Note: the PDK is modified. The flow below ran on ASAP7 with modified .lib files, in which the cells' delays, pin capacitances and power were randomly rescaled. The results are therefore not those of the original ASAP7. The other PDK files (.lef, .gds, wire RC) are unchanged.

[src/rtl/prog_ctr_if.sv]
// Fetch-stage run-control bundle between the sequencer and its driver.
interface prog_ctr_if #(
  parameter int unsigned D     = 12,
  parameter int unsigned CNT_W = 16
);
  logic             start;
  logic             stall;
  logic             halt;
  logic             branch_en;
  logic             branch_flag;
  logic [D-1:0]     target;
  logic [D-1:0]     prog_ctr;
  logic             running;
  logic             done;
  logic [CNT_W-1:0] cycle_cnt;

  modport master (
    output start, stall, halt, branch_en, branch_flag, target,
    input  prog_ctr, running, done, cycle_cnt
  );

  modport slave (
    input  start, stall, halt, branch_en, branch_flag, target,
    output prog_ctr, running, done, cycle_cnt
  );
endinterface

[src/rtl/prog_ctr_fsm.sv]
// Program counter and run-control sequencer: launches on a falling start,
// steps or branches the PC each RUN cycle, and counts RUN cycles (saturating).
module prog_ctr_fsm #(
  parameter int unsigned D          = 12,
  parameter int unsigned START_ADDR = 0,
  parameter int unsigned CNT_W      = 16
) (
  input logic        clk,
  input logic        reset,
  prog_ctr_if.slave  bus
);

  localparam logic [D-1:0]     StartPc = D'(START_ADDR);
  localparam logic [CNT_W-1:0] CntMax  = '1;

  typedef enum logic [1:0] {StIdle, StRun, StDone} state_e;

  state_e           state_q, state_d;
  logic [D-1:0]     pc_q, pc_d;
  logic [CNT_W-1:0] cnt_q, cnt_d;
  logic             start_q;
  logic             launch;
  logic [CNT_W-1:0] cnt_inc;

  assign launch  = start_q & ~bus.start;
  assign cnt_inc = (cnt_q == CntMax) ? cnt_q : cnt_q + CNT_W'(1);

  // Next-state, PC and counter update; first matching RUN rule wins.
  always_comb begin
    state_d = state_q;
    pc_d    = pc_q;
    cnt_d   = cnt_q;
    unique case (state_q)
      StIdle: begin
        pc_d  = StartPc;
        cnt_d = '0;
        if (launch) state_d = StRun;
      end
      StRun: begin
        if (bus.start) begin
          state_d = StIdle;
          pc_d    = StartPc;
          cnt_d   = '0;
        end else if (bus.halt) begin
          state_d = StDone;
          cnt_d   = cnt_inc;
        end else if (bus.stall) begin
          cnt_d = cnt_inc;
        end else begin
          cnt_d = cnt_inc;
          // Target is two's complement, so a D-bit add wraps correctly both ways.
          if (bus.branch_en && bus.branch_flag) pc_d = pc_q + bus.target;
          else                                  pc_d = pc_q + D'(1);
        end
      end
      StDone: begin
        if (bus.start) begin
          state_d = StIdle;
          pc_d    = StartPc;
          cnt_d   = '0;
        end
      end
      default: state_d = StIdle;
    endcase
  end

  // State, PC, counter and start-history registers with synchronous reset.
  always_ff @(posedge clk) begin
    if (reset) begin
      state_q <= StIdle;
      pc_q    <= StartPc;
      cnt_q   <= '0;
      start_q <= 1'b0;
    end else begin
      state_q <= state_d;
      pc_q    <= pc_d;
      cnt_q   <= cnt_d;
      start_q <= bus.start;
    end
  end

  assign bus.prog_ctr  = pc_q;
  assign bus.cycle_cnt = cnt_q;
  assign bus.running   = (state_q == StRun);
  assign bus.done      = (state_q == StDone);

endmodule

[src/flat_wrapper.sv]
// flat-port wrapper written by rule: the top's interface ports become plain ports
module prog_ctr_fsm_flat 
#(
  parameter int unsigned D          = 12,
  parameter int unsigned START_ADDR = 0,
  parameter int unsigned CNT_W      = 16
)
  (clk, reset, bus_start, bus_stall, bus_halt, bus_branch_en, bus_branch_flag, bus_target, bus_prog_ctr, bus_running, bus_done, bus_cycle_cnt);
  prog_ctr_if #(.D(D), .CNT_W(CNT_W)) bus_i ();
  input logic clk;
  input logic reset;
  input wire logic [$bits(bus_i.start)-1:0] bus_start;
  input wire logic [$bits(bus_i.stall)-1:0] bus_stall;
  input wire logic [$bits(bus_i.halt)-1:0] bus_halt;
  input wire logic [$bits(bus_i.branch_en)-1:0] bus_branch_en;
  input wire logic [$bits(bus_i.branch_flag)-1:0] bus_branch_flag;
  input wire logic [$bits(bus_i.target)-1:0] bus_target;
  output wire logic [$bits(bus_i.prog_ctr)-1:0] bus_prog_ctr;
  output wire logic [$bits(bus_i.running)-1:0] bus_running;
  output wire logic [$bits(bus_i.done)-1:0] bus_done;
  output wire logic [$bits(bus_i.cycle_cnt)-1:0] bus_cycle_cnt;
  assign bus_i.start = bus_start;
  assign bus_i.stall = bus_stall;
  assign bus_i.halt = bus_halt;
  assign bus_i.branch_en = bus_branch_en;
  assign bus_i.branch_flag = bus_branch_flag;
  assign bus_i.target = bus_target;
  assign bus_prog_ctr = bus_i.prog_ctr;
  assign bus_running = bus_i.running;
  assign bus_done = bus_i.done;
  assign bus_cycle_cnt = bus_i.cycle_cnt;
  prog_ctr_fsm #(.D(D), .START_ADDR(START_ADDR), .CNT_W(CNT_W)) u_core (.clk(clk), .reset(reset), .bus(bus_i));
endmodule
[config.mk]
export PLATFORM = asap7
export DESIGN_NAME = prog_ctr_fsm_flat
export DESIGN_NICKNAME = d
export VERILOG_FILES = /design/src/rtl/prog_ctr_if.sv /design/src/rtl/prog_ctr_fsm.sv /design/src/flat_wrapper.sv
export SDC_FILE = /design/constraint.sdc
export NUM_CORES = 1
export LEC_CHECK = 0
export ABC_AREA = 1
export BUFFER_PORTS_ARGS = -buffer_cell BUFx2_ASAP7_75t_R
export CAP_MARGIN = 15
export CORE_MARGIN = 2
export CORE_UTILIZATION = 35
export CORNER = WC
export CTS_BUF_LIST = BUFx16f_ASAP7_75t_R
export DETAILED_ROUTE_END_ITERATION = 16
export MAX_ROUTING_LAYER = M5
export PLACE_DENSITY = 0.63
export SLEW_MARGIN = 10
export SYNTH_ARGS = -nofsm -noshare
export SYNTH_HDL_FRONTEND = slang
export SYNTH_SLANG_ARGS = --single-unit
export WC_NLDM_LIB_FILES = /design/modified/asap7sc7p5t_AO_RVT_SS_nldm_211120.lib /design/modified/asap7sc7p5t_INVBUF_RVT_SS_nldm_220122.lib /design/modified/asap7sc7p5t_OA_RVT_SS_nldm_211120.lib /design/modified/asap7sc7p5t_SIMPLE_RVT_SS_nldm_211120.lib /design/modified/asap7sc7p5t_SEQ_RVT_SS_nldm_220123.lib
[constraint.sdc]
# times in ps, capacitances in fF
create_clock -name clk -period 470 [get_ports clk]
set_input_delay 141 -clock clk [delete_from_list [all_inputs] [get_ports clk]]
set_output_delay 141 -clock clk [all_outputs]
set_load 1 [all_outputs]
[asap7_excerpts/config.mk]
# From asap7/config.mk (excerpt)
# The design's config.mk overrides what is set with ?=.
export DONT_USE_CELLS          = *x1p*_ASAP7* *xp*_ASAP7*
export DONT_USE_CELLS          += SDF* ICG*
export PLACE_DENSITY ?= 0.60
export MIN_ROUTING_LAYER       ?= M2
export MIN_CLK_ROUTING_LAYER   ?= M4
export MAX_ROUTING_LAYER       ?= M7
[asap7_excerpts/tech.lef]
# From asap7/lef/asap7_tech_1x_201209.lef (excerpt)
LAYER M1
  TYPE ROUTING ;
  DIRECTION VERTICAL ;
  PITCH 0.036 ;
  WIDTH 0.018 ;
END M1
LAYER M2
  TYPE ROUTING ;
  DIRECTION HORIZONTAL ;
  WIDTH 0.018 ;
  PITCH 0.045 0.036 ;
END M2
LAYER M3
  TYPE ROUTING ;
  DIRECTION VERTICAL ;
  PITCH 0.036 ;
  WIDTH 0.018 ;
END M3
LAYER M4
  TYPE ROUTING ;
  DIRECTION HORIZONTAL ;
  PITCH 0.048 ;
  WIDTH 0.024 ;
END M4
LAYER M5
  TYPE ROUTING ;
  DIRECTION VERTICAL ;
  PITCH 0.048 ;
  WIDTH 0.024 ;
END M5
LAYER M6
  TYPE ROUTING ;
  DIRECTION HORIZONTAL ;
  PITCH 0.064 ;
  WIDTH 0.032 ;
END M6
LAYER M7
  TYPE ROUTING ;
  DIRECTION VERTICAL ;
  PITCH 0.064 ;
  WIDTH 0.032 ;
  TYPE ROUTING ;
  DIRECTION VERTICAL ;
END M7
# From asap7/lef/asap7sc7p5t_28_R_1x_220121a.lef (excerpt)
SITE asap7sc7p5t
  CLASS CORE ;
  SIZE 0.054 BY 0.270 ;
END asap7sc7p5t
[asap7_excerpts/setRC.tcl]
# From asap7/setRC.tcl (excerpt)
# Resistance in kohm and capacitance in fF, per um of wire. Final timing uses extracted values instead.
set_layer_rc -layer M2 -resistance 4.62311E-02 -capacitance 1.84542E-01
set_layer_rc -layer M3 -resistance 3.63251E-02 -capacitance 1.53955E-01
set_layer_rc -layer M4 -resistance 2.03083E-02 -capacitance 1.89434E-01
set_layer_rc -layer M5 -resistance 1.93005E-02 -capacitance 1.71593E-01
set_layer_rc -layer M6 -resistance 1.18619E-02 -capacitance 1.76146E-01
set_layer_rc -layer M7 -resistance 1.25311E-02 -capacitance 1.47030E-01
set_wire_rc -signal -resistance 3.23151E-02 -capacitance 1.73323E-01
set_wire_rc -clock -resistance 5.13971E-02 -capacitance 1.44549E-01
[asap7_excerpts/modified/cells.lib]
/* modified .lib: these are not the original PDK's values */
/* Excerpt of the modified library that the flow read. Cells: for some kinds of gate, the type with
   the most total area after synthesis of the first run. Some cells of the worst setup path after
   layout of the first run are included. Delay tables are given for some arcs of that path, cut to
   the rows and columns near its slews and loads. Further tables are examples, with their first few
   index points only. Units and nominal conditions, the same in each file, are given once. Other
   cells, attributes and tables are omitted. */
/* /design/modified/asap7sc7p5t_AO_RVT_SS_nldm_211120.lib (modified) */
library (asap7sc7p5t_AO_RVT_SS_nldm_211120) {
  delay_model : table_lookup;
  capacitive_load_unit (1,ff);
  leakage_power_unit : "1pW";
  time_unit : "1ps";
  voltage_unit : "1V";
  input_threshold_pct_fall : 50;
  input_threshold_pct_rise : 50;
  nom_voltage : 0.63;
  output_threshold_pct_fall : 50;
  output_threshold_pct_rise : 50;
  slew_lower_threshold_pct_fall : 10;
  slew_lower_threshold_pct_rise : 10;
  slew_upper_threshold_pct_fall : 90;
  slew_upper_threshold_pct_rise : 90;
  lu_table_template (delay_template_7x7_x1) {
    variable_1 : input_net_transition;
    variable_2 : total_output_net_capacitance;
  }
  power_lut_template (power_template_7x7_x1) {
    variable_1 : input_transition_time;
    variable_2 : total_output_net_capacitance;
  }
  cell (AOI21x1_ASAP7_75t_R) {
    area : 0.11664;
    leakage_power () {
      value : 1193.79;
    }
    pin (Y) {
      direction : output;
      function : "(!A1 * !B) + (!A2 * !B)";
      max_capacitance : 23.04;
      timing () {
        related_pin : "A2";
        timing_sense : negative_unate;
        timing_type : combinational;
        cell_fall (delay_template_7x7_x1) {
          index_1 ("20, 40, 80");
          index_2 ("0.36, 0.72");
          values ( \
            "8.87216, 10.1479", \
            "11.3577, 12.8613", \
            "14.8611, 16.8504" \
          );
        }
      }
      internal_power () {
        related_pin : "B";
        when : "(!A1 * !A2)";
        rise_power (power_template_7x7_x1) {
          index_1 ("5, 10");
          index_2 ("0.36, 0.72");
          values ( \
            "0.150489, 0.152332", \
            "0.147896, 0.148873" \
          );
        }
      }
    }
    pin (A1) {
      direction : input;
      capacitance : 1.19416;
    }
    pin (A2) {
      direction : input;
      capacitance : 1.02701;
    }
    pin (B) {
      direction : input;
      capacitance : 1.23697;
    }
  }
}
/* /design/modified/asap7sc7p5t_INVBUF_RVT_SS_nldm_220122.lib (modified) */
library (asap7sc7p5t_INVBUF_RVT_SS_nldm_211120) {
  lu_table_template (delay_template_7x7_x1) {
    variable_1 : input_net_transition;
    variable_2 : total_output_net_capacitance;
  }
  cell (BUFx2_ASAP7_75t_R) {
    area : 0.0729;
    leakage_power () {
      value : 773.219;
    }
    pin (Y) {
      direction : output;
      function : "A";
      max_capacitance : 92.16;
      timing () {
        related_pin : "A";
        timing_sense : positive_unate;
        timing_type : combinational;
        cell_rise (delay_template_7x7_x1) {
          index_1 ("5, 10");
          index_2 ("1.44, 2.88");
          values ( \
            "17.329, 21.0904", \
            "18.676, 22.4542" \
          );
        }
      }
    }
    pin (A) {
      direction : input;
      capacitance : 0.49637;
    }
  }
  cell (INVx1_ASAP7_75t_R) {
    area : 0.04374;
    leakage_power () {
      value : 367.722;
    }
    pin (Y) {
      direction : output;
      function : "!A";
      max_capacitance : 46.08;
      timing () {
        related_pin : "A";
        timing_sense : negative_unate;
        timing_type : combinational;
        cell_fall (delay_template_7x7_x1) {
          index_1 ("20, 40, 80");
          index_2 ("0.72, 1.44, 2.88");
          values ( \
            "13.9874, 18.1264, 25.4716", \
            "18.861, 24.7102, 33.5204", \
            "25.4358, 33.8676, 46.2292" \
          );
        }
      }
    }
    pin (A) {
      direction : input;
      capacitance : 0.706095;
    }
  }
}
/* /design/modified/asap7sc7p5t_OA_RVT_SS_nldm_211120.lib (modified) */
library (asap7sc7p5t_OA_RVT_SS_nldm_211120) {
  lu_table_template (delay_template_7x7_x1) {
    variable_1 : input_net_transition;
    variable_2 : total_output_net_capacitance;
  }
  cell (OAI21x1_ASAP7_75t_R) {
    area : 0.11664;
    leakage_power () {
      value : 897.329;
    }
    pin (Y) {
      direction : output;
      function : "(!A1 * !A2) + (!B)";
      max_capacitance : 46.08;
      timing () {
        related_pin : "A1";
        timing_sense : negative_unate;
        timing_type : combinational;
        cell_rise (delay_template_7x7_x1) {
          index_1 ("5, 10, 20");
          index_2 ("0.72, 1.44, 2.88");
          values ( \
            "10.4273, 13.6539, 20.008", \
            "11.4008, 14.6121, 21.0118", \
            "13.4884, 16.7077, 23.1192" \
          );
        }
      }
    }
    pin (A1) {
      direction : input;
      capacitance : 1.06937;
    }
    pin (A2) {
      direction : input;
      capacitance : 0.909342;
    }
    pin (B) {
      direction : input;
      capacitance : 1.21426;
    }
  }
}
/* /design/modified/asap7sc7p5t_SIMPLE_RVT_SS_nldm_211120.lib (modified) */
library (asap7sc7p5t_SIMPLE_RVT_SS_nldm_211120) {
  lu_table_template (delay_template_7x7_x1) {
    variable_1 : input_net_transition;
    variable_2 : total_output_net_capacitance;
  }
  power_lut_template (power_template_7x7_x1) {
    variable_1 : input_transition_time;
    variable_2 : total_output_net_capacitance;
  }
  cell (AND2x2_ASAP7_75t_R) {
    area : 0.08748;
    leakage_power () {
      value : 1377.66;
    }
    pin (Y) {
      direction : output;
      function : "(A * B)";
      max_capacitance : 92.16;
    }
    pin (A) {
      direction : input;
      capacitance : 0.411696;
    }
    pin (B) {
      direction : input;
      capacitance : 0.451157;
    }
  }
  cell (AND3x1_ASAP7_75t_R) {
    area : 0.08748;
    pin (Y) {
      direction : output;
      function : "(A * B * C)";
      max_capacitance : 46.08;
      timing () {
        related_pin : "A";
        timing_sense : positive_unate;
        timing_type : combinational;
        cell_rise (delay_template_7x7_x1) {
          index_1 ("40, 80, 160");
          index_2 ("0.72, 1.44, 2.88, 5.76");
          values ( \
            "31.2614, 35.5913, 43.1597, 57.1996", \
            "37.928, 42.3765, 50.1617, 64.2847", \
            "47.5128, 52.0766, 60.0142, 74.1761" \
          );
        }
      }
    }
    pin (A) {
      direction : input;
      capacitance : 0.504775;
    }
    pin (B) {
      direction : input;
      capacitance : 0.470242;
    }
    pin (C) {
      direction : input;
      capacitance : 0.469516;
    }
  }
  cell (NAND2x1_ASAP7_75t_R) {
    area : 0.08748;
    leakage_power () {
      value : 509.95;
    }
    pin (Y) {
      direction : output;
      function : "(!A) + (!B)";
      max_capacitance : 46.08;
      timing () {
        related_pin : "A";
        timing_sense : negative_unate;
        timing_type : combinational;
        cell_rise (delay_template_7x7_x1) {
          index_1 ("10, 20, 40");
          index_2 ("0.72, 1.44, 2.88");
          values ( \
            "12.9009, 16.6184, 23.8647", \
            "15.6481, 19.343, 26.5896", \
            "20.8264, 25.058, 32.4304" \
          );
        }
      }
      internal_power () {
        related_pin : "B";
        rise_power (power_template_7x7_x1) {
          index_1 ("5, 10, 20");
          index_2 ("0.72, 1.44");
          values ( \
            "0.109932, 0.113371", \
            "0.105417, 0.109723", \
            "0.101911, 0.104234" \
          );
        }
      }
    }
    pin (A) {
      direction : input;
      capacitance : 0.850907;
    }
    pin (B) {
      direction : input;
      capacitance : 0.850488;
    }
  }
  cell (NOR2x1_ASAP7_75t_R) {
    area : 0.08748;
    leakage_power () {
      value : 892.67;
    }
    pin (Y) {
      direction : output;
      function : "(!A * !B)";
      max_capacitance : 46.08;
      timing () {
        related_pin : "A";
        timing_sense : negative_unate;
        timing_type : combinational;
        cell_rise (delay_template_7x7_x1) {
          index_1 ("5, 10, 20");
          index_2 ("0.72, 1.44");
          values ( \
            "12.6897, 16.9213", \
            "14.1749, 18.4379", \
            "16.746, 21.0408" \
          );
        }
      }
    }
    pin (A) {
      direction : input;
      capacitance : 1.22227;
    }
    pin (B) {
      direction : input;
      capacitance : 1.24235;
    }
  }
  cell (OR3x1_ASAP7_75t_R) {
    area : 0.08748;
    leakage_power () {
      value : 925.34;
    }
    pin (Y) {
      direction : output;
      function : "(A) + (B) + (C)";
      max_capacitance : 46.08;
      timing () {
        related_pin : "A";
        timing_sense : positive_unate;
        timing_type : combinational;
        cell_rise (delay_template_7x7_x1) {
          index_1 ("5, 10, 20");
          index_2 ("0.72, 1.44, 2.88");
          values ( \
            "22.5234, 28.2294, 39.1633", \
            "24.5653, 30.2994, 41.2847", \
            "28.6374, 34.341, 45.2015" \
          );
        }
      }
    }
    pin (A) {
      direction : input;
      capacitance : 0.719424;
    }
    pin (B) {
      direction : input;
      capacitance : 0.669283;
    }
    pin (C) {
      direction : input;
      capacitance : 0.669965;
    }
  }
  cell (XOR2x2_ASAP7_75t_R) {
    area : 0.16038;
    leakage_power () {
      value : 2567.39;
    }
    pin (Y) {
      direction : output;
      function : "(A * !B) + (!A * B)";
      max_capacitance : 92.16;
      timing () {
        related_pin : "A";
        timing_sense : positive_unate;
        timing_type : combinational;
        when : "!B";
        cell_rise (delay_template_7x7_x1) {
          index_1 ("5, 10, 20");
          index_2 ("1.44, 2.88");
          values ( \
            "35.9602, 42.6069", \
            "37.5459, 44.1783", \
            "40.2773, 46.9096" \
          );
        }
      }
    }
    pin (A) {
      direction : input;
      capacitance : 0.728639;
    }
    pin (B) {
      direction : input;
      capacitance : 0.774994;
    }
  }
}
/* /design/modified/asap7sc7p5t_SEQ_RVT_SS_nldm_220123.lib (modified) */
library (asap7sc7p5t_SEQ_RVT_SS_nldm_220123) {
  lu_table_template (delay_template_7x7) {
    variable_1 : input_net_transition;
    variable_2 : total_output_net_capacitance;
  }
  power_lut_template (passive_power_template_7x1) {
    variable_1 : input_transition_time;
  }
  cell (DFFHQNx1_ASAP7_75t_R) {
    area : 0.2916;
    leakage_power () {
      value : 2676;
    }
    pin (QN) {
      direction : output;
      function : "IQN";
      max_capacitance : 46.08;
      timing () {
        related_pin : "CLK";
        timing_sense : non_unate;
        timing_type : rising_edge;
        cell_rise (delay_template_7x7) {
          index_1 ("5, 10");
          index_2 ("0.72, 1.44");
          values ( \
            "70.2714, 78.0654", \
            "72.1145, 79.9032" \
          );
        }
      }
    }
    pin (CLK) {
      direction : input;
      capacitance : 0.384109;
      internal_power () {
        when : "(!D * !QN)";
        fall_power (passive_power_template_7x1) {
          index_1 ("5, 10");
          values ( \
            "0.288833, 0.287487" \
          );
        }
      }
    }
    pin (D) {
      direction : input;
      capacitance : 0.451264;
    }
    ff (IQN,IQNN) {
      clocked_on : "CLK";
      next_state : "!D";
    }
  }
}
(results with the modified .lib)
### Word-level counts from Yosys, hierarchy flattened

Index checks and enable logic that the tools add are counted.

| word-level totals | value |
|---|---|
| bits in registers | 31 |
| bits of input ports | 19 |
| output and inout bits | 30 |
| logic and storage cells | 39 |

| operators by class | value |
|---|---|
| add/sub/neg operators | 3 |
| eq/ne operators | 9 |
| multiplexer cells | 15 |
| bitwise operators | 2 |
| reduce and logical (&&, ||, !) cells | 6 |

Operator list:

| kind | count |
|---|---|
| $mux 12 | 5 |
| $mux 16 | 3 |
| $pmux 16 s3 | 1 |
| $pmux 12 s3 | 1 |
| $add 16x1->16 const B | 1 |
| $eq 16x16->1 const B | 1 |
| $add 12x1->12 const B | 1 |
| $add 12x12->12 | 1 |
| $ne 3x3->1 const B | 4 |
| $mux 2 | 4 |
| $pmux 2 s3 | 1 |
| $reduce_and 3->1 | 2 |
| $reduce_and 4->1 | 1 |
| $reduce_bool 3->1 | 1 |
| $eq 2x1->1 const B | 1 |
| $eq 2x2->1 const B | 1 |
| $logic_not 2->1 | 1 |
| $ne 2x1->1 const B | 1 |
| $ne 2x2->1 const B | 1 |
| $and 1x1->1 | 1 |
| $logic_and 1x1->1 | 1 |
| $not 1->1 | 1 |

### Logic depth before layout (Yosys ltp)

Gate-level depths: netlist of the first run.

| logic depth | value |
|---|---|
| word-level depth | 6 |
| mapped depth | 12 |
| gate-level depth less buffers | 12 |

### Worst setup path after synthesis of the first run

Ideal clock, no wire load.

| timing path | value |
|---|---|
| kind | in2reg |
| from | input port bus_branch_en |
| to | register u_core.pc_q[5] (netlist: u_core.bus.prog_ctr[5]) |
| library setup time | 27.7 ps |
| arrival | 387.7 ps |
| required time | 442.3 ps |
| setup slack | 54.6 ps |
| stages on the path | 9 |
| path buffers | 1 |
| cells stage by stage | AND2x4 BUFx3 NAND3x1 AND2x2 NAND2x1 OAI21x1 XNOR2x2 OAI22x1 AND2x2 |

| between the ends | value |
|---|---|
| word-level cells in the longest chain between the ends | 6 |

RTL lines:

| item | line | source |
|---|---|---|
| start: declaration | flat_wrapper.sv:15 | `input wire logic [$bits(bus_i.branch_en)-1:0] bus_branch_en;` |
| $logic_and 1x1->1 | prog_ctr_fsm.sv:52 | `if (bus.branch_en && bus.branch_flag) pc_d = pc_q + bus.target;` |
| $mux 12 | prog_ctr_fsm.sv:52 |  |
| $mux 12 | prog_ctr_fsm.sv:47 | `end else if (bus.stall) begin` |
| $mux 12 | prog_ctr_fsm.sv:44 | `end else if (bus.halt) begin` |
| $mux 12 | prog_ctr_fsm.sv:40 | `if (bus.start) begin` |
| $pmux 12 s3 | prog_ctr_fsm.sv:33 | `unique case (state_q)` |
| end signal: assignment | prog_ctr_fsm.sv:71 | `pc_q <= StartPc;` |
| end signal: assignment | prog_ctr_fsm.sv:76 | `pc_q <= pc_d;` |
| end: declaration | prog_ctr_fsm.sv:19 | `logic [D-1:0] pc_q, pc_d;` |

No other way between the ends. The select of a mux whose other input is x is not followed.
A chain may end at the register's enable or synchronous reset.

### Worst setup path in the final report of the first run

| timing path | value |
|---|---|
| from | input port bus_branch_flag |
| to | register u_core.pc_q[11] (netlist: u_core.bus.prog_ctr[11]) |

| between the ends | value |
|---|---|
| word-level cells in the longest chain between the ends | 6 |

RTL lines:

| item | line | source |
|---|---|---|
| start: declaration | flat_wrapper.sv:16 | `input wire logic [$bits(bus_i.branch_flag)-1:0] bus_branch_flag;` |
| $logic_and 1x1->1 | prog_ctr_fsm.sv:52 |  |
| $mux 12 | prog_ctr_fsm.sv:52 |  |
| $mux 12 | prog_ctr_fsm.sv:47 |  |
| $mux 12 | prog_ctr_fsm.sv:44 |  |
| $mux 12 | prog_ctr_fsm.sv:40 |  |
| $pmux 12 s3 | prog_ctr_fsm.sv:33 |  |

No other way between the ends. The select of a mux whose other input is x is not followed.

### Use of the excerpt's cells after synthesis of the first run

Instances and area:

| library cell | count | area (µm²) |
|---|---|---|
| DFFHQNx1 | 31 | 9.040 |
| AOI21x1 | 38 | 4.432 |
| NAND2x1 | 44 | 3.849 |
| AND2x2 | 26 | 2.274 |
| OAI21x1 | 19 | 2.216 |
| INVx1 | 36 | 1.575 |
| NOR2x1 | 18 | 1.575 |
| AND3x1 | 13 | 1.137 |
| OR3x1 | 10 | 0.875 |
| XOR2x2 | 3 | 0.481 |
| BUFx2 | 4 | 0.292 |
| other types (17) | 72 | 7.465 |
| total | 314 | 35.211 |

### Slew, load and delay along the final worst setup path of the first run

With extracted wires. A load is pins plus wire; the timer also models wire resistance, so a delay can differ from the table's value at that load.

| launch | value |
|---|---|
| kind | in2reg |
| input arrival | 141.0 ps |

Arc by arc:

| library cell | timing arc | edge in and out | input wire delay (ps) | slew at the input (ps) | load (fF) | arc delay (ps) | arrival at the output (ps) |
|---|---|---|---|---|---|---|---|
| BUFx2 | A -> Y | rise -> rise | 0.1 | 0.2 | 2.35 | 18.3 | 159.4 |
| AND2x4 | B -> Y | rise -> rise | 0.2 | 16.5 | 17.39 | 37.8 | 197.4 |
| AND3x1 | A -> Y | rise -> rise | 5.0 | 57.4 | 1.68 | 39.7 | 242.1 |
| INVx1 | A -> Y | rise -> fall | 0.2 | 25.4 | 2.83 | 27.2 | 269.5 |
| AND2x2 | B -> Y | fall -> fall | 0.1 | 35.8 | 1.65 | 29.6 | 299.3 |
| NAND2x1 | B -> Y | fall -> rise | 0.1 | 12.2 | 3.55 | 25.6 | 325.0 |
| INVx1 | A -> Y | rise -> fall | 0.2 | 47.7 | 0.91 | 21.8 | 347.0 |
| NAND2x1 | A -> Y | fall -> rise | 0.0 | 22.1 | 1.96 | 22.5 | 369.6 |
| INVx1 | A -> Y | rise -> fall | 0.1 | 30.1 | 1.37 | 20.9 | 390.6 |
| AOI21x1 | A1 -> Y | fall -> rise | 0.1 | 22.2 | 0.97 | 13.9 | 404.6 |
| NAND2x1 | B -> Y | rise -> fall | 0.1 | 17.5 | 0.90 | 10.6 | 415.3 |
| NAND2x1 | A -> Y | fall -> rise | 0.0 | 11.4 | 1.18 | 15.6 | 430.9 |
| AOI21x1 | A2 -> Y | rise -> fall | 0.1 | 20.7 | 0.49 | 9.4 | 440.4 |

| end of the path | value |
|---|---|
| arrival | 440.5 ps |
| required time | 497.1 ps |
| setup slack | 56.6 ps |

(results with the modified .lib)
==> results.tsv, run 1 <==
stage	metric	value	unit
worst_setup_path	CP startpoint kind	input pin	
layout	share of layout cells above drive strength 1	0.321	
worst_setup_path	crit path capture type	flip-flop	
clocking	depth of the CTS H-tree	2	
layout	Register Area	9.04	sq um
clocking	Skew-Pair Late Insertion Delay	38	ps
synth	FFs w/ async S/R, synth	0	
clocking	clk root buf	BUFx16f	
global_routing	number of global-route vias before repair	2563	
sta	final setup vio count	0	
global_routing	gr usage total	0.0600	
route	vias per cell	6.03	
worst_setup_path	Slowest cell on crit path	AND3x1	
placed_design	Setup Slack @ Placement	24.6	ps
global_routing	GRT Max-Usage Layer	M2	
worst_setup_path	worst path bufs/invs	4	
die	Core Box Area	96.6	sq um
synth	largest area contributor in the netlist	DFFHQNx1	
synth	Syn. warnings	1	
die	row cnt	36	
synth	post-synthesis sequential area ratio	0.257	
global_routing	grt ovf	0	
global_routing	GR M3 Demand/Resource	0.0898	
synth	register bit total from synthesis	31	
sta	Worst slew margin	0.656	
worst_setup_path	Worst Path Max Fanout	19	
placed_design	Placer Congestion	0.576	
outcome	outcome	complete, no violations	
synth	Synth top area share	0.257	
die	die height	14.0	microns
synth	top-count cell post-synth	NAND2x1	
layout	fin nets	386	
route	1st-pass router iterations	3	
sta	RSZ-0062 raised after global routing	no	
power	pwr/cell area	2560	nW/um^2
sta	Fin. Hold Viols	0	
power	sw frac	0.319	
synth	cell count after synthesis	314	
clocking	post-CTS sizing	0	
sta	Final TNS setup	0	ps
sta	Max Slew Vio Count	0	
clocking	# Post-CTS Setup Buffers	0	
synth	distinct cell type count after synthesis	28	
worst_setup_path	Critical Path Stages	13	
worst_setup_path	critical-path cell list	BUFx2, AND2x4, AND3x1, INVx1, AND2x2, NAND2x1, INVx1, NAND2x1, INVx1, AOI21x1, NAND2x1, NAND2x1, AOI21x1	
sta	final worst slack	56.6	ps
sta	Worst Skew	2.53	ps
placed_design	Detailed Place HPWL	579	microns
global_routing	largest net degree at the start of global routing	21	
route	via count	2652	
synth	Syn Nets	333	
route	wire per inst	1.63	microns
synth	synth cell count leaders	NAND2x1, AOI21x1, INVx1	
synth	cell area after synthesis	35.2	sq um
die	initial core utilization	0.365	
global_routing	first-pass GRT wire length	1200	microns
worst_setup_path	crit-path leading delay family	simple AND/OR/NAND/NOR gates	
route	DRC viols	0	
worst_setup_path	Most common cell on crit path	NAND2x1	
layout	number of fill cells	544	
worst_setup_path	Critical Path Max Stage Delay	40	ps
sta	minimum clock period	413	ps
layout	n_diodes	0	
route	WL final	719	microns
global_routing	GR Util M2	0.0972	
clocking	TritonCTS clock tree	built	
min_path	worst min-delay path class	flip-flop to flip-flop	
sta	fmax	2420	MHz
clocking	clock slew at reported path FFs	10	ps
layout	Area growth syn-to-layout	20.4	%
clocking	Clock Sinks	31	
power	Leakage	340	nW
global_routing	M4 usage	0.0245	
die	IO Count	49	
placed_design	Buffers on Ports	48	
die	DIE AREA	197	sq um
route	ANT nets after route	0	
layout	area taken by multi-input logic gates	23.2	sq um
clocking	hold-fix buffer count after cts	0	
sta	period utilization	0.880	
worst_setup_path	R2R cell count	9	
worst_setup_path	kind of critical path	input pin to flip-flop	
clocking	total CTS buffers	5	
power	sequential power share	0.373	
worst_setup_path	critical path required time	497	ps
min_path	worst hold path depth	1	
power	P_int	0.0737	mW
power	Max VDD drop	1.73	mV
clocking	maximum root-to-sink buffer count	2	
die	Die Span X	14.0	microns
route	DR iter-0 viols	34	
job	max cap viols	0	
sta	worst slew pin tran	110	ps
synth	syn_area_per_cell	0.112	sq um
power	clock share of power	0.526	
synth	ys flop type	DFFHQNx1	
power	Logic pwr share	0.102	
synth	top cells by area, synth	DFFHQNx1, AOI21x1, NAND2x1	
worst_setup_path	critical path arrival	440	ps
power	Psw	0.0347	mW
[sequential cells by signal, indices dropped and copies added, names as in the netlist]
| register | cells |
|---|---|
| u_core.start_q | 1 |
| u_core.bus.prog_ctr | 12 |
| u_core.bus.cycle_cnt | 16 |
| u_core.state_q | 2 |
[per-layer routing]
| layer | vias to the layer above | wire, microns |
|---|---|---|
| M7 | - | 0 |
| M6 | 0 | 0 |
| M5 | 0 | 29 |
| M4 | 37 | 71 |
| M3 | 100 | 340 |
| M2 | 1387 | 279 |
| M1 | 1128 | - |
[logic make-up after synthesis]
group / count (synthesis) / synth area share
buffers and inverters: 56 / 0.0853
DFF: 31 / 0.257
and+or+nand+nor: 129 / 0.352
xor gates and xnor gates: 4 / 0.0182
AOI/OAI and AO/OA: 94 / 0.287
[path summary, 6_finish.rpt]
path / from / to / slack (ps)
min: u_core.bus.cycle_cnt[15]$_SDFFE_PP0P_ / u_core.bus.cycle_cnt[15]$_SDFFE_PP0P_ / 78
max reg2reg: u_core.bus.cycle_cnt[0]$_SDFFE_PP0P_ / u_core.bus.cycle_cnt[11]$_SDFFE_PP0P_ / 77
min reg2reg: u_core.bus.cycle_cnt[15]$_SDFFE_PP0P_ / u_core.bus.cycle_cnt[15]$_SDFFE_PP0P_ / 78
max: bus_branch_flag / u_core.bus.prog_ctr[11]$_SDFFE_PP0P_ / 57
[per-stage QoR]
stage | cell area [sq um] | total power [mW] | hold WS (ps) | std cells | utilization
after floorplan | 35.2 | 0.0491 | 74.4 | 314 | -
after global placement | 40.6 | 0.0524 | 77.8 | 432 | 0.421
after detailed placement | 40.6 | 0.0524 | 77.5 | 432 | 0.421
after CTS | 42.4 | 0.110 | 78.0 | 440 | 0.439
after global routing | 42.4 | 0.113 | 79.0 | 440 | 0.439
final | 42.4 | 0.109 | 77.7 | 440 | 0.439
[power by group through the flow]
stage	combinational [mW]	clock, mW	sequential [mW]
4_1_cts	0.0112	0.0580	0.0405
3_3_place_gp	0.0111	0	0.0412
5_1_grt	0.0118	0.0604	0.0405
3_5_place_dp	0.0112	0	0.0412
6_report	0.0111	0.0571	0.0405
2_1_floorplan	0.00792	0	0.0412
[layout by cell type (no fill, tap or decap), drive strengths merged]
cell    count
DFFHQN     31
AO32        1
OR2         1
NAND3       9
OR3        10
OAI21      19
AOI21      38
NAND2      45
AND4        4
AND2       28
AO21       28
OAI22       2
XNOR2       1
INV        53
OA21        6
XOR2        3
AND3       13
BUF        57
NOR2       19
[final cells by class]
cell class                      count  share of cell area
Multi-Input combinational cell    227               0.546
Sequential cell                    31               0.213
Timing Repair Buffer               52              0.0908
Inverter                           50              0.0585
Tap cell                           72              0.0495
Clock buffer                        5              0.0378
Clock inverter                      3             0.00378
[worst reg2reg max path, stage delays in order, from the launching register on]
cell and delay, ps:
DFFHQNx1 105, NOR2x2 33, AND4x2 48, AND4x2 48, AND2x4 32, NAND3x2 15, OAI21x1 13, BUFx3 41
NAND2x1 24, AOI21x1 12
Power figures use the tool's default switching activity.
==> run 2, diff against run 1 <==
- CORE_UTILIZATION: 35 -> 52
- PLACE_DENSITY: 0.63 -> 0.83
(results with the modified .lib)
==> run 2 against run 1 <==
- clock skew fell by 0.39 ps
- total power shrank 2.0%
- critical path depth is 1 lower
- largest power group unchanged
- sequential power about the same
- via count is 2.9% higher
- die area decreased by 24%
- hold slack lost 1.5 ps
- global-route usage up 1.8 points
- critical endpoint unchanged
- setup slack gained 8.4 ps
- largest cell class unchanged
==> results.tsv, run 2 (synthesized netlist as in run 1, its figures left out) <==
stage	metric	value	unit
outcome	outcome	complete, no violations	
route	via count	2730	
power	Max VDD drop	1.17	mV
layout	commonest cells after routing, fill and taps aside	BUFx2, NAND2x1, INVx1, AOI21x1, DFFHQNx1	
die	initial core utilization	0.551	
die	DIE AREA	150	sq um
route	ANT nets after route	0	
sta	RSZ-0062 raised after global routing	no	
layout	post-layout instance area	42.0	sq um
sta	fmax	2470	MHz
clocking	hold-fix buffer count after cts	0	
sta	final worst slack	65.0	ps
route	DR iter-0 viols	50	
placed_design	Detailed Place HPWL	574	microns
placed_design	Placer Congestion	0.654	
die	row cnt	29	
clocking	TritonCTS clock tree	built	
global_routing	gr usage total	0.0779	
layout	Area growth syn-to-layout	19.2	%
layout	Largest register FFs	16	
min_path	worst min-delay path class	flip-flop to flip-flop	
die	IO Count	49	
placed_design	Setup Slack @ Placement	24.6	ps
sta	Worst Skew	2.14	ps
die	die height	12.2	microns
global_routing	largest net degree at the start of global routing	21	
route	WL final	714	microns
worst_setup_path	kind of critical path	input pin to flip-flop	
placed_design	Buffers on Ports	48	
sta	hold_ws	76.2	ps
route	WL M3	340	microns
worst_setup_path	crit path capture type	flip-flop	
clocking	maximum root-to-sink buffer count	2	
clocking	clock slew at reported path FFs	9	ps
clocking	clk root buf	BUFx16f	
route	1st-pass router iterations	2	
clocking	Clock Sinks	31	
sta	Max Slew Vio Count	0	
sta	final setup vio count	0	
clocking	Skew-Pair Late Insertion Delay	38	ps
job	max cap viols	0	
global_routing	first-pass GRT wire length	1190	microns
clocking	depth of the CTS H-tree	2	
route	WL M2	258	microns
route	wire per inst	1.68	microns
worst_setup_path	critical path required time	483	ps
layout	most common cell after layout, fill and taps aside	BUFx2	
route	Routed M4 length	81	microns
worst_setup_path	CP startpoint kind	input pin	
clocking	post-CTS sizing	0	
clocking	# Post-CTS Setup Buffers	0	
die	Die Span X	12.2	microns
power	pwr/cell area	2540	nW/um^2
layout	n_diodes	0	
sta	Fin. Hold Viols	0	
placed_design	DP Area	40.2	sq um
layout	share of layout cells above drive strength 1	0.315	
die	Core Box Area	63.8	sq um
route	DRC viols	0	
sta	Final TNS setup	0	ps
worst_setup_path	critical path arrival	418	ps
sta	worst slew pin tran	110	ps
sta	minimum clock period	405	ps
layout	fin nets	386	
sta	period utilization	0.862	
power	Power Total	0.107	mW
route	vias per cell	6.41	
power	Leakage	340	nW
global_routing	grt ovf	0	
global_routing	number of global-route vias before repair	2692	
sta	Worst slew margin	0.656	
worst_setup_path	Worst Path Max Fanout	19	
clocking	total CTS buffers	5	
run 2: changes by cell type in the layout (fill, tap and decap cells not counted):
cell   delta
INVx2     -2
INVx1     +2
run 2: stage by stage:
| stage | cells | util |
|---|---|---|
| final | 426 | 0.657 |
| after global routing | 426 | 0.657 |
| after CTS | 426 | 0.657 |
| after detailed placement | 418 | 0.630 |
| after global placement | 418 | 0.630 |
| after floorplan | 314 | - |
run 2: cell type report:
type	instances	area (sq um)
Sequential cell	31	9.04
Multi-Input combinational cell	227	23.2
Tap cell	58	1.69
Fill cell	380	21.9
Clock buffer	5	1.60
Clock inverter	3	0.131
Timing Repair Buffer	52	3.85
Inverter	50	2.48
run 2: worst max-delay path, cell delays in order:
cell and delay [ps]:
BUFx2 21, AND2x4 36, NAND3x1 31, NAND2x1 17, INVx1 33, NAND2x1 30
NOR2x1 26, AO21x1 29, AOI21x1 12, NAND2x1 14, NAND2x1 13, AOI21x1 11
run 2: report_power, final:
| group | switching (mW) | internal [mW] | total [mW] | leakage [nW] |
|---|---|---|---|---|
| sequential | 0.000229 | 0.0403 | 0.0406 | 66.4 |
| clock | 0.0248 | 0.0300 | 0.0548 | 15.0 |
| combinational | 0.00770 | 0.00320 | 0.0112 | 258 |
run 2: routing by layer:
metal / track usage / vias up / share of wire
M4: 0.0279 / 30 / 0.11
M3: 0.119 / 146 / 0.48
M5: 0.0202 / 0 / 0.046
M7: - / - / 0
M2: 0.124 / 1426 / 0.36
M6: - / 0 / 0
M1: - / 1128 / -
run 2: final timing paths:
kind	cells after the start	slack [ps]	start	end
worst max-delay path	12	65	bus_branch_en	u_core.bus.prog_ctr[11]$_SDFFE_PP0P_
worst min-delay path	1	76	u_core.bus.cycle_cnt[15]$_SDFFE_PP0P_	u_core.bus.cycle_cnt[15]$_SDFFE_PP0P_
worst max register to register	9	74	u_core.bus.cycle_cnt[0]$_SDFFE_PP0P_	u_core.bus.cycle_cnt[14]$_SDFFE_PP0P_
worst min register to register	1	76	u_core.bus.cycle_cnt[15]$_SDFFE_PP0P_	u_core.bus.cycle_cnt[15]$_SDFFE_PP0P_
